--- src/rtl/updown_sequencer.sv ---
// Command-driven controller for a sync-load up/down counter: presets it, counts it down to zero, flags done.
// Optional periodic mode under `define UDSEQ_AUTORELOAD_EN adds the `reload` input.
module updown_sequencer #(
  parameter int WIDTH = 8
) (
  input  logic             clk,
  input  logic             reset,
  input  logic             cmd_valid,
  output logic             cmd_ready,
  input  logic [WIDTH-1:0] cmd_count,
  input  logic             pause,
  input  logic             abort,
  output logic             busy,
  output logic             done,
  output logic             err,
  output logic [1:0]       cnt_mode,
  output logic [WIDTH-1:0] cnt_preset,
  input  logic             cnt_cout,
  input  logic             cnt_clout
`ifdef UDSEQ_AUTORELOAD_EN
  ,
  input  logic             reload
`endif
);

  localparam logic [1:0] MODE_PRESET = 2'b00;
  localparam logic [1:0] MODE_DOWN   = 2'b01;
  localparam logic [1:0] MODE_HOLD   = 2'b11;

  typedef enum logic [2:0] {
    S_IDLE,
    S_LOAD,
    S_LAST,
    S_RUN,
    S_DONE
  } state_t;

  state_t           state_q, state_d;
  logic [1:0]       cnt_mode_q, cnt_mode_d;
  logic [WIDTH-1:0] cnt_preset_q, cnt_preset_d;
  logic             err_q, err_d;
`ifdef UDSEQ_AUTORELOAD_EN
  logic             periodic_q, periodic_d;
`endif

  always_ff @(posedge clk or negedge reset) begin
    if (!reset) begin
      state_q      <= S_IDLE;
      cnt_mode_q   <= MODE_HOLD;
      cnt_preset_q <= '0;
      err_q        <= 1'b0;
`ifdef UDSEQ_AUTORELOAD_EN
      periodic_q   <= 1'b0;
`endif
    end else begin
      state_q      <= state_d;
      cnt_mode_q   <= cnt_mode_d;
      cnt_preset_q <= cnt_preset_d;
      err_q        <= err_d;
`ifdef UDSEQ_AUTORELOAD_EN
      periodic_q   <= periodic_d;
`endif
    end
  end

  always_comb begin
    state_d      = state_q;
    cnt_mode_d   = cnt_mode_q;
    cnt_preset_d = cnt_preset_q;
    err_d        = err_q;
`ifdef UDSEQ_AUTORELOAD_EN
    periodic_d   = periodic_q;
`endif
    case (state_q)
      S_IDLE: begin
        cnt_mode_d = MODE_HOLD;
        if (cmd_valid) begin
          cnt_preset_d = cmd_count;
          cnt_mode_d   = MODE_PRESET;
          state_d      = S_LOAD;
`ifdef UDSEQ_AUTORELOAD_EN
          periodic_d   = reload;
`endif
        end
      end
      // The counter loads cnt_preset at the edge leaving LOAD, so the first decrement is requested here.
      S_LOAD: begin
        if (abort) begin
          cnt_mode_d = MODE_HOLD;
          state_d    = S_IDLE;
        end else if (cnt_preset_q == '0) begin
          cnt_mode_d = MODE_HOLD;
          state_d    = S_DONE;
        end else if (cnt_preset_q == WIDTH'(1)) begin
          cnt_mode_d = MODE_DOWN;
          state_d    = S_LAST;
        end else begin
          cnt_mode_d = pause ? MODE_HOLD : MODE_DOWN;
          state_d    = S_RUN;
        end
      end
      S_LAST: begin
        cnt_mode_d = MODE_HOLD;
        state_d    = abort ? S_IDLE : S_DONE;
      end
      // clout stays asserted while the counter holds, so it only marks the final step when decrementing.
      S_RUN: begin
        if (abort) begin
          cnt_mode_d = MODE_HOLD;
          state_d    = S_IDLE;
        end else if (cnt_mode_q == MODE_DOWN && cnt_clout) begin
          cnt_mode_d = MODE_HOLD;
          state_d    = S_DONE;
        end else begin
          cnt_mode_d = pause ? MODE_HOLD : MODE_DOWN;
        end
      end
      S_DONE: begin
        cnt_mode_d = MODE_HOLD;
        state_d    = S_IDLE;
        if (cnt_preset_q != '0 && !cnt_cout) err_d = 1'b1;
`ifdef UDSEQ_AUTORELOAD_EN
        if (periodic_q) begin
          cnt_mode_d = MODE_PRESET;
          state_d    = S_LOAD;
        end
`endif
      end
      default: begin
        cnt_mode_d = MODE_HOLD;
        state_d    = S_IDLE;
      end
    endcase
  end

  assign cnt_mode   = cnt_mode_q;
  assign cnt_preset = cnt_preset_q;
  assign err        = err_q;
  assign busy       = (state_q != S_IDLE);
  assign cmd_ready  = (state_q == S_IDLE);
  assign done       = (state_q == S_DONE);

endmodule

--- config.mk ---
export PLATFORM = asap7
export DESIGN_NAME = updown_sequencer
export DESIGN_NICKNAME = d
export VERILOG_FILES = /design/src/rtl/updown_sequencer.sv
export SDC_FILE = /design/constraint.sdc
export NUM_CORES = 1
export LEC_CHECK = 0
export ABC_CLOCK_PERIOD_IN_PS = 347
export BUFFER_PORTS_ARGS = -buffer_cell BUFx2_ASAP7_75t_R
export CELL_PAD_IN_SITES_DETAIL_PLACEMENT = 0
export CELL_PAD_IN_SITES_GLOBAL_PLACEMENT = 1
export CORE_UTILIZATION = 41
export CORNER = TC
export DETAILED_ROUTE_END_ITERATION = 8
export PLACE_DENSITY = 0.91
export SYNTH_ARGS = -nofsm -noshare
export SYNTH_HDL_FRONTEND = slang
export SYNTH_SLANG_ARGS = --single-unit
--- constraint.sdc ---
# times in ps, capacitances in fF
create_clock -name clk -period 347 [get_ports clk]
set_input_delay 17.35 -clock clk [delete_from_list [all_inputs] [get_ports clk]]
set_output_delay 17.35 -clock clk [all_outputs]
set_load 0.5 [all_outputs]
* Yosys cells after proc, flatten, opt, wreduce, memory -nomap -nowiden
Cells that the tools add are included.
** Word-level totals
- Register bits :: 14
- Output and inout bits :: 14
** Cells by class
- Eq/ne operators :: 8
- Muxes and demuxes :: 16
- Reduce and logical (&&, ||, !) cells :: 10
** Operators by type and width (number)
- $mux W3 :: 6
- $mux W2 :: 7
- $pmux W3 S4 :: 1
- $eq A8 B1 Y1 const B :: 1
- $logic_not A8 Y1 :: 1
- $reduce_bool A8 Y1 :: 1
- $eq A3 B2 Y1 const B :: 2
- $pmux W2 S3 :: 1
- $reduce_and A2 Y1 :: 3
- $eq A3 B1 Y1 const B :: 1
- $eq A3 B3 Y1 const B :: 1
- $logic_not A3 Y1 :: 1
- $ne A3 B3 Y1 const B :: 1
- $reduce_bool A3 Y1 :: 1
- $eq A2 B1 Y1 const B :: 1
- $logic_and A1 B1 Y1 :: 2
- $ne A2 B2 Y1 const B :: 1
- $logic_not A1 Y1 :: 1
- $mux W1 :: 1

* Depth between registers and ports, before layout
Gate-level depths: netlist (run 1).
- Depth after elaboration :: 5
- Mapped depth :: 6

* Worst setup path after synthesis (run 1)
Ideal clock, no wire load.
- Path kind :: register -> register
- Start :: reg state_q[0]
- End :: reg state_q[2]
- Arrival time :: 187.5 ps
- Required time :: 324.8 ps
- Setup slack :: 137.4 ps
- Cell stages (with the launch flop) :: 5
- Path buffers :: 0
- Clock period less this slack :: 209.6 ps
- Path through :: DFFASRHQNx1 INVx1 AND3x1 AO22x1 AND4x2
** Between the ends
- Cells in the longest elaborated chain, start to end :: 3
- Elaborated cells between the ends (all ways) :: 8
- Those cells by class :: eq/ne (5); mux (1); reduce/logical (2)
** RTL lines
- start, declared :: line 38 : state_t state_q, state_d;
- start signal, assigned :: line 56 : state_q <= state_d;
- $eq A3 B2 Y1 or $logic_not A3 Y1 (tied branches) :: line 74 : case (state_q)
- $ne A3 B3 Y1 (no source line) or $ne A2 B2 Y1 (tied branches)
- $reduce_and A2 Y1 (no source line)
Several ways; a longest one is shown, not always the timed one.
A chain may end at the register's enable or synchronous reset.

* Final worst setup path (run 1)
- Start :: reg state_q[1]
- End :: out busy
** Between the ends
- Cells in the longest elaborated chain, start to end :: 1
** RTL lines
- $reduce_bool A3 Y1 :: line 139 : assign busy = (state_q != S_IDLE);
- end, declared :: line 13 : output logic busy,
No other way between the ends.

==> impl_metrics.ini, run 1 <==
[detailed_routing]
num_vias = 858
ant_nets = 0
vias_per_cell = 5.33
drc = 0
routed_wl_um = 223
post_drt_wl_per_cell_um = 1.39
firstDrtPassIters = 2
dr.first_iter.drc_count = 21

[global_routing]
grt_first_pass_wirelength_um = 375
grt_overflow = 0
grt_max_degree = 13
top_usage_layer = M3
grt_usage = 0.0600
m4_usage = 0.0351
gr-usage-m3 = 0.118
groute.layer.m2.usage = 0.110
grt_pass1_vias = 883

[run]
maxCapViolCount = 0

[power]
power_density_nw_per_um2 = 15000
power_mw = 0.220
p_leak_nw = 9.47
vdd_ir_drop_max_uv = 5500

[clocking]
tritoncts = built
clockRootBuffer = BUFx2
cts_inserted_buffers = 3
postCtsSetupRepairBufs = 0
clock_sinks = 14
htreeDepth = 1
cts_max_path_buffers = 2
path_clk_slew_ps = 25
clock_latency_ps = 42

[cells_and_area]
fill_cells = 165
finish.instance_area_um2 = 14.7
drive_gt1_frac = 0.368
fin_cells = 161
fin_util = 0.595
area_growth_pct = 36.6
n_antenna_cell = 0
fin_nets = 142

[logic_synthesis]
ys_ff_latch = 14
syn_area_um2 = 10.7
async_flop_share = 1.00
yosys_warnings = 1
synthCells = 79
yosysSeqAreaShare = 0.494
yosys.cell_types.count = 25
ys.flop_type = DFFASRHQNx1
syn_avg_cell_area_um2 = 0.136

[placement]
post-dp-hpwl_um = 172
gp_congestion = 0.502
place_area_um2 = 14.1
io_buffers = 28
place_ws_ps = 101
dp_cells = 153

[timing]
drv_slew = 0
fin_hold_ws_ps = 4.03
tightest_slew_ps = 82.9
rsz0062_at_grt = no
fin_ws_ps = 93.1
max_freq_mhz = 3940
timing_hold_violations_final = 0
worst_clock_skew_ps = 2.86
setup_viol = 0
period_share = 0.732
max_slew_margin = 0.741
setup_tns_ps = 0
fin_crit_ps = 254

[worst_setup_path]
cp.arrival_ps = 237
r2r_start = state_q[1]
r2r_slack_ps = 96
end_kind = primary output
r2r_end = cnt_preset[0]
r2r_cells = 5
crit_type = reg -> out
critical_path.startpoint = state_q[1]
setup.worst_path.start_class = flop
required_ps = 330
path_max_fanout = 11

[die]
core_area_um2 = 24.7
num_rows = 18
pin_count = 29
die_h_um = 7.12
chipWidth_um = 7.12
initial_core_util = 0.436
die_area_um2 = 50.7

[run_status]
status = finished, final reports clean

[hold_path]
min_to = cnt_preset[2]
hp-class = in -> reg
worstHoldPathCells = 3
hp-start = cmd_count[2]
## where the power goes
part	leakage, nW	internal, mW	total [mW]	switching (mW)
clock network	0.205	0.00897	0.0236	0.0146
registers	2.45	0.0731	0.0882	0.0150
logic	6.82	0.0569	0.108	0.0513
total	9.47	0.139	0.220	0.0809
## metal layers
layer / vias up / wire [um]
M5: 0 / 12
M3: 46 / 106
M1: 343 / -
M7: - / 0
M2: 452 / 81
M4: 17 / 22
M6: 0 / 0
## repair_timing
action                                 CTS  global route
endpoints found under the hold margin   15             0
resized for setup                        0             0
hold buffers                             5             0
## synthesized netlist by cell type, types with 2 or more instances
library cell	count	area, um^2
NAND2x1	3	0.262
OR3x1	2	0.175
DFFASRHQNx1	14	5.31
OA21x2	2	0.204
AND4x1	3	0.306
INVx1	16	0.700
OR4x1	2	0.204
AND3x1	13	1.14
AO21x1	8	0.700
## worst max-delay path, stage by stage (launching register included)
cell	delay, ps
DFFASRHQNx1	87
AND3x1	67
INVx2	17
BUFx2	22
## final cells by class
class	count	area (um^2)	area share
repair buffers	33	2.41	0.164
well taps	36	1.05	0.0715
tie cells	14	0.612	0.0417
multi-input cells	43	4.26	0.290
inverters	18	0.831	0.0566
clock buffers	3	0.219	0.0149
flip-flops and latches	14	5.31	0.361
## cell usage in the layout (no fill, tap or decap), types with 2 or more instances in the layout
| cell type | n |
|---|---|
| AO21x1 | 8 |
| DFFASRHQNx1 | 14 |
| OA21x2 | 2 |
| BUFx2 | 36 |
| AND4x1 | 3 |
| OR3x1 | 2 |
| OR4x1 | 2 |
| AND3x1 | 13 |
| INVx1 | 16 |
| TIEHIx1 | 14 |
| NAND2x1 | 3 |
## registers in the layout, summed over array words and instances, names as in the netlist
name / flops
cnt_preset: 8
state_q: 3
cnt_mode: 2
err: 1
## kinds of logic after synthesis
group | count (synthesis) | synth area share
AND/OR/NAND/NOR | 30 | 0.275
buffers and inverters | 21 | 0.106
flip-flops | 14 | 0.494
AO/OA/AOI/OAI | 13 | 0.121
other | 1 | 0.00407
## worst max path at each step
stage / endpoint / slack [ps]
4_1_cts: busy / 93
3_3_place_gp: cnt_preset[0] / 104
5_1_grt: busy / 81
3_5_place_dp: cnt_preset[0] / 101
2_1_floorplan: state_q[2] / 137
6_report: busy / 93
Note: power is estimated with default switching activity, not from simulation.
==> inputs of run 2 (changes only) <==
Settings changed: ABC_CLOCK_PERIOD_IN_PS 347 to 223, CORE_UTILIZATION 41 to 34, PLACE_DENSITY 0.91 to 0.82.
Clock period 347 ps to 223 ps, I/O delays scaled along.
==> run 2 against run 1 <==
Compared with the run above:
- the flow now finishes with violations (hold timing)
- critical endpoint is now state_q[2]
- clock power rose by 120%
- cell area up 8.4%
- non-clock buffer count grew 11
- sequential share of layout area down 2.8 points
- largest cell class unchanged
- total power increased by 76%
- largest power group unchanged
- critical path depth rose by 1
==> impl_metrics.ini, run 2 (same netlist as run 1, synthesis figures left out) <==
[worst_setup_path]
path_max_fanout = 4
end_kind = flop
r2r_cells = 4
crit_type = reg -> reg
setup.worst_path.start_class = flop
cp.arrival_ps = 240
required_ps = 249
r2r_end = state_q[2]
critical_path.startpoint = cnt_preset[6]
r2r_slack_ps = 9
r2r_start = cnt_preset[6]

[detailed_routing]
firstDrtPassIters = 2
dr.first_iter.drc_count = 26
drc = 0
post_drt_wl_per_cell_um = 1.37
num_vias = 933
routed_wl_um = 243
vias_per_cell = 5.27
ant_nets = 0

[power]
p_leak_nw = 10.9
power_density_nw_per_um2 = 24300
vdd_ir_drop_max_uv = 9630

[global_routing]
grt_overflow = 0
grt_pass1_vias = 958
grt_first_pass_wirelength_um = 408
grt_usage = 0.0553
grt_max_degree = 15

[cells_and_area]
final_cell_mix = 41 x BUFx2, 16 x INVx1, 14 x DFFASRHQNx1, 14 x TIEHIx1, 13 x AND3x1
largest_reg_flops = 8
n_antenna_cell = 0
layout_commonest_cell = BUFx2
fin_nets = 153
drive_gt1_frac = 0.423
area_growth_pct = 48.2
fin_util = 0.530

[timing]
period_share = 0.959
setup_tns_ps = 0
worst_clock_skew_ps = 3.00
rsz0062_at_grt = no
drv_slew = 0
fin_crit_ps = 214
max_freq_mhz = 4680
timing_hold_violations_final = 1
fin_hold_ws_ps = -1.61
setup_viol = 0
tightest_slew_ps = 65.2
max_slew_margin = 0.796

[clocking]
cts_inserted_buffers = 3
clock_latency_ps = 42
tritoncts = built
clock_sinks = 14
htreeDepth = 1
path_clk_slew_ps = 26
clockRootBuffer = BUFx2
cts_max_path_buffers = 2

[die]
chipWidth_um = 7.62
die_area_um2 = 58.1
initial_core_util = 0.358
pin_count = 29
num_rows = 20
core_area_um2 = 30.0
die_h_um = 7.62

[placement]
gp_congestion = 0.516
post-dp-hpwl_um = 184
io_buffers = 28

[run_status]
violations = hold timing
status = complete, but fails checks

[run]
maxCapViolCount = 0

[hold_path]
hp-class = in -> async
[run 2: stage by stage]
stage	area (um^2)	power, mW	std cells	hold WS, ps	worst slack, ps
6_report	15.9	0.386	177	-1.61	9.14
5_1_grt	15.9	0.401	177	0.931	2.85
4_1_cts	15.8	0.384	176	0.00824	4.79
3_5_place_dp	14.5	0.320	160	20.1	11.7
3_3_place_gp	14.5	0.318	160	19.9	14.5
2_1_floorplan	11.3	0.261	92	-15.5	13.4
[run 2: per-layer routing]
metal	share of wire	vias up	wire (um)	GRT usage
M7	0	-	0	0
M6	0	0	0	0
M5	0.025	0	6	0.0188
M4	0.12	11	28	0.0290
M3	0.48	58	117	0.109
M2	0.37	498	90	0.115
M1	-	366	-	-
[run 2: worst max-delay path by stage]
stage,to,depth (start not counted)
floorplan,state_q[2],4
global placement,state_q[2],4
detailed placement,state_q[2],4
CTS,busy,4
global route,busy,4
finish,state_q[2],4
[run 2: timing repair]
item                                    4_1_cts  5_1_grt
setup buffers                                 2        1
resized for setup                             1        0
pin swaps                                     1        0
hold endpoints to repair                     22        0
endpoints found under the setup margin        2        1
hold buffers                                 10        0
[run 2: layout make-up]
class / count / area (um^2)
fill: 179 / 14.1
clock buffer: 4 / 0.394
tie: 14 / 0.612
multi-input combinational: 43 / 4.26
tap: 40 / 1.17
inverter: 18 / 0.831
sequential: 14 / 5.31
timing repair buffer: 44 / 3.35
[run 2: where the power goes]
group | internal [mW] | leakage [nW] | switching (mW)
Sequential | 0.114 | 2.45 | 0.0184
Combinational | 0.109 | 8.04 | 0.0925
Clock | 0.0288 | 0.443 | 0.0240
[run 2: critical path, cell delays in order (launching register included)]
cell and delay, ps:
DFFASRHQNx1 64, AND4x1 42, AND3x4 33, AO22x1 23
AND4x2 35
==> inputs of run 3 (changes only) <==
Settings changed: CAP_MARGIN from default to 20, CTS_BUF_LIST from default to BUFx16f_ASAP7_75t_R.
==> run 3 against run 2 <==
Compared with the run above:
- the flow now finishes without violations
- flip-flop and latch count stayed put
- fmax is 0.33% lower
- cell area is 0.28% lower
- first-iteration DRC count is 23% lower
- count of clock-buffer cells in the layout is 1 lower
- combinational power is 7% lower
- core utilization is 0.15 points lower
- die area stayed put
- non-clock buffer count is 8 lower
- sequential power is 3% higher
==> impl_metrics.ini, run 3 (same netlist as run 1, synthesis figures left out) <==
[run_status]
status = finished, final reports clean

[clocking]
cts_inserted_buffers = 3
clock_sinks = 14
cts_resized = 0
clockRootBuffer = BUFx16f
clock_latency_ps = 36
htreeDepth = 1
tritoncts = built
cts_max_path_buffers = 2
path_clk_slew_ps = 9

[power]
vdd_ir_drop_max_uv = 11200
p_leak_nw = 11.3
power_density_nw_per_um2 = 28300
power_mw = 0.449

[worst_setup_path]
worst-path-buf-inv = 3
crit_type = reg -> out
r2r_start = cnt_preset[6]
r2r_slack_ps = 13
critical_path.startpoint = state_q[1]
cp_cell_sequence = AND3x1 -> BUFx3 -> INVx2 -> BUFx2
required_ps = 212
cp.depth = 4
path_max_fanout = 10
cp_slowest_cell = DFFASRHQNx1
cp.arrival_ps = 203
critical_path.top_delay_family = flip-flops
worstSetupEndpoint = busy
r2r_cells = 4
r2r_end = state_q[2]
slowest_delay_ps = 69
end_kind = primary output
setup.worst_path.start_class = flop

[placement]
post-dp-hpwl_um = 184
place_area_um2 = 14.5
gp_congestion = 0.516
io_buffers = 28

[die]
die_h_um = 7.62
core_area_um2 = 30.0
num_rows = 20
die_area_um2 = 58.1
pin_count = 29
initial_core_util = 0.358
chipWidth_um = 7.62

[cells_and_area]
finish.instance_area_um2 = 15.9
drive_gt1_frac = 0.388
fin_nets = 145
area_growth_pct = 47.8
fill_cells = 182
largest_reg_flops = 8
multi_input_area_um2 = 4.26
n_antenna_cell = 0
regArea_um2 = 5.31
final_cell_mix = 32 x BUFx2, 16 x INVx1, 14 x DFFASRHQNx1, 14 x TIEHIx1, 13 x AND3x1
layout_commonest_cell = BUFx2
fin_util = 0.529

[detailed_routing]
firstDrtPassIters = 3
dr.first_iter.drc_count = 20
vias_per_cell = 5.22
wl_m3_um = 116
wl_m2_um = 91
ant_nets = 0
routed_wl_um = 242
drc = 0
post_drt_wl_per_cell_um = 1.43
route.m4.wl_um = 27
num_vias = 882

[timing]
tightest_slew_ps = 54.9
max_slew_margin = 0.828
setup_viol = 0
worst_clock_skew_ps = 1.64
period_share = 0.962
fin_crit_ps = 215
setup_tns_ps = 0
timing_hold_violations_final = 0
drv_slew = 0
rsz0062_at_grt = no
max_freq_mhz = 4660
fin_hold_ws_ps = 2.54

[hold_path]
hp-class = in -> reg
hp-start = cnt_cout

[global_routing]
grt_pass1_vias = 922
grt_first_pass_wirelength_um = 411
grt_overflow = 0
grt_usage = 0.0567
grt_max_degree = 13

[run]
maxCapViolCount = 0
-- run 3: cell count changes in the layout (fill, tap and decap cells not counted) --
cell     before  now
INVx2         1    2
BUFx3         5    4
BUFx6f        1    0
BUFx16f       0    3
BUFx8         1    0
BUFx2        41   32
-- run 3: metrics by stage --
stage,setup WS [ps],instances
6_report,8.44,169
5_1_grt,2.33,169
4_1_cts,8.41,169
3_5_place_dp,11.7,160
3_3_place_gp,14.5,160
2_1_floorplan,13.4,92
-- run 3: power by group --
| group | leakage, nW | switching (mW) | internal [mW] |
|---|---|---|---|
| combinational | 7.28 | 0.0878 | 0.0985 |
| clock | 1.59 | 0.0332 | 0.0940 |
| sequential | 2.45 | 0.0206 | 0.115 |
-- run 3: per-layer routing --
metal,vias up,track usage,part of all wire
M1,350,-,-
M2,465,0.118,0.38
M3,58,0.108,0.48
M4,9,0.0311,0.11
M5,0,0.0231,0.033
M6,0,0,0
M7,-,0,0
-- run 3: timing repair --
item                                    CTS  global route
hold buffers                              4             0
endpoints found under the setup margin    1             0
setup buffers                             1             0
hold endpoints to repair                 14             0
-- run 3: cell type report --
type	count	area share
inverters	18	0.0523
clock buffers	3	0.0606
repair buffers	36	0.169
multi-input cells	43	0.268
tie cells	14	0.0386
flip-flops and latches	14	0.334
well taps	40	0.0735
clock inverters	1	0.00367
-- run 3: how the worst min path moves through the flow --
stage               cells past startpoint  slack, ps          end
floorplan                               0        -16  cnt_mode[0]
CTS                                     3          2          err
finish                                  3          3          err
global route                            3          3          err
detailed placement                      1         20          err
global placement                        1         20          err
-- run 3: worst reg2reg max path: cells and delay by family, from the launching register on --
kind | cells | stage delay (ps)
compound gates | 1 | 23
flops | 1 | 59
simple gates | 3 | 109
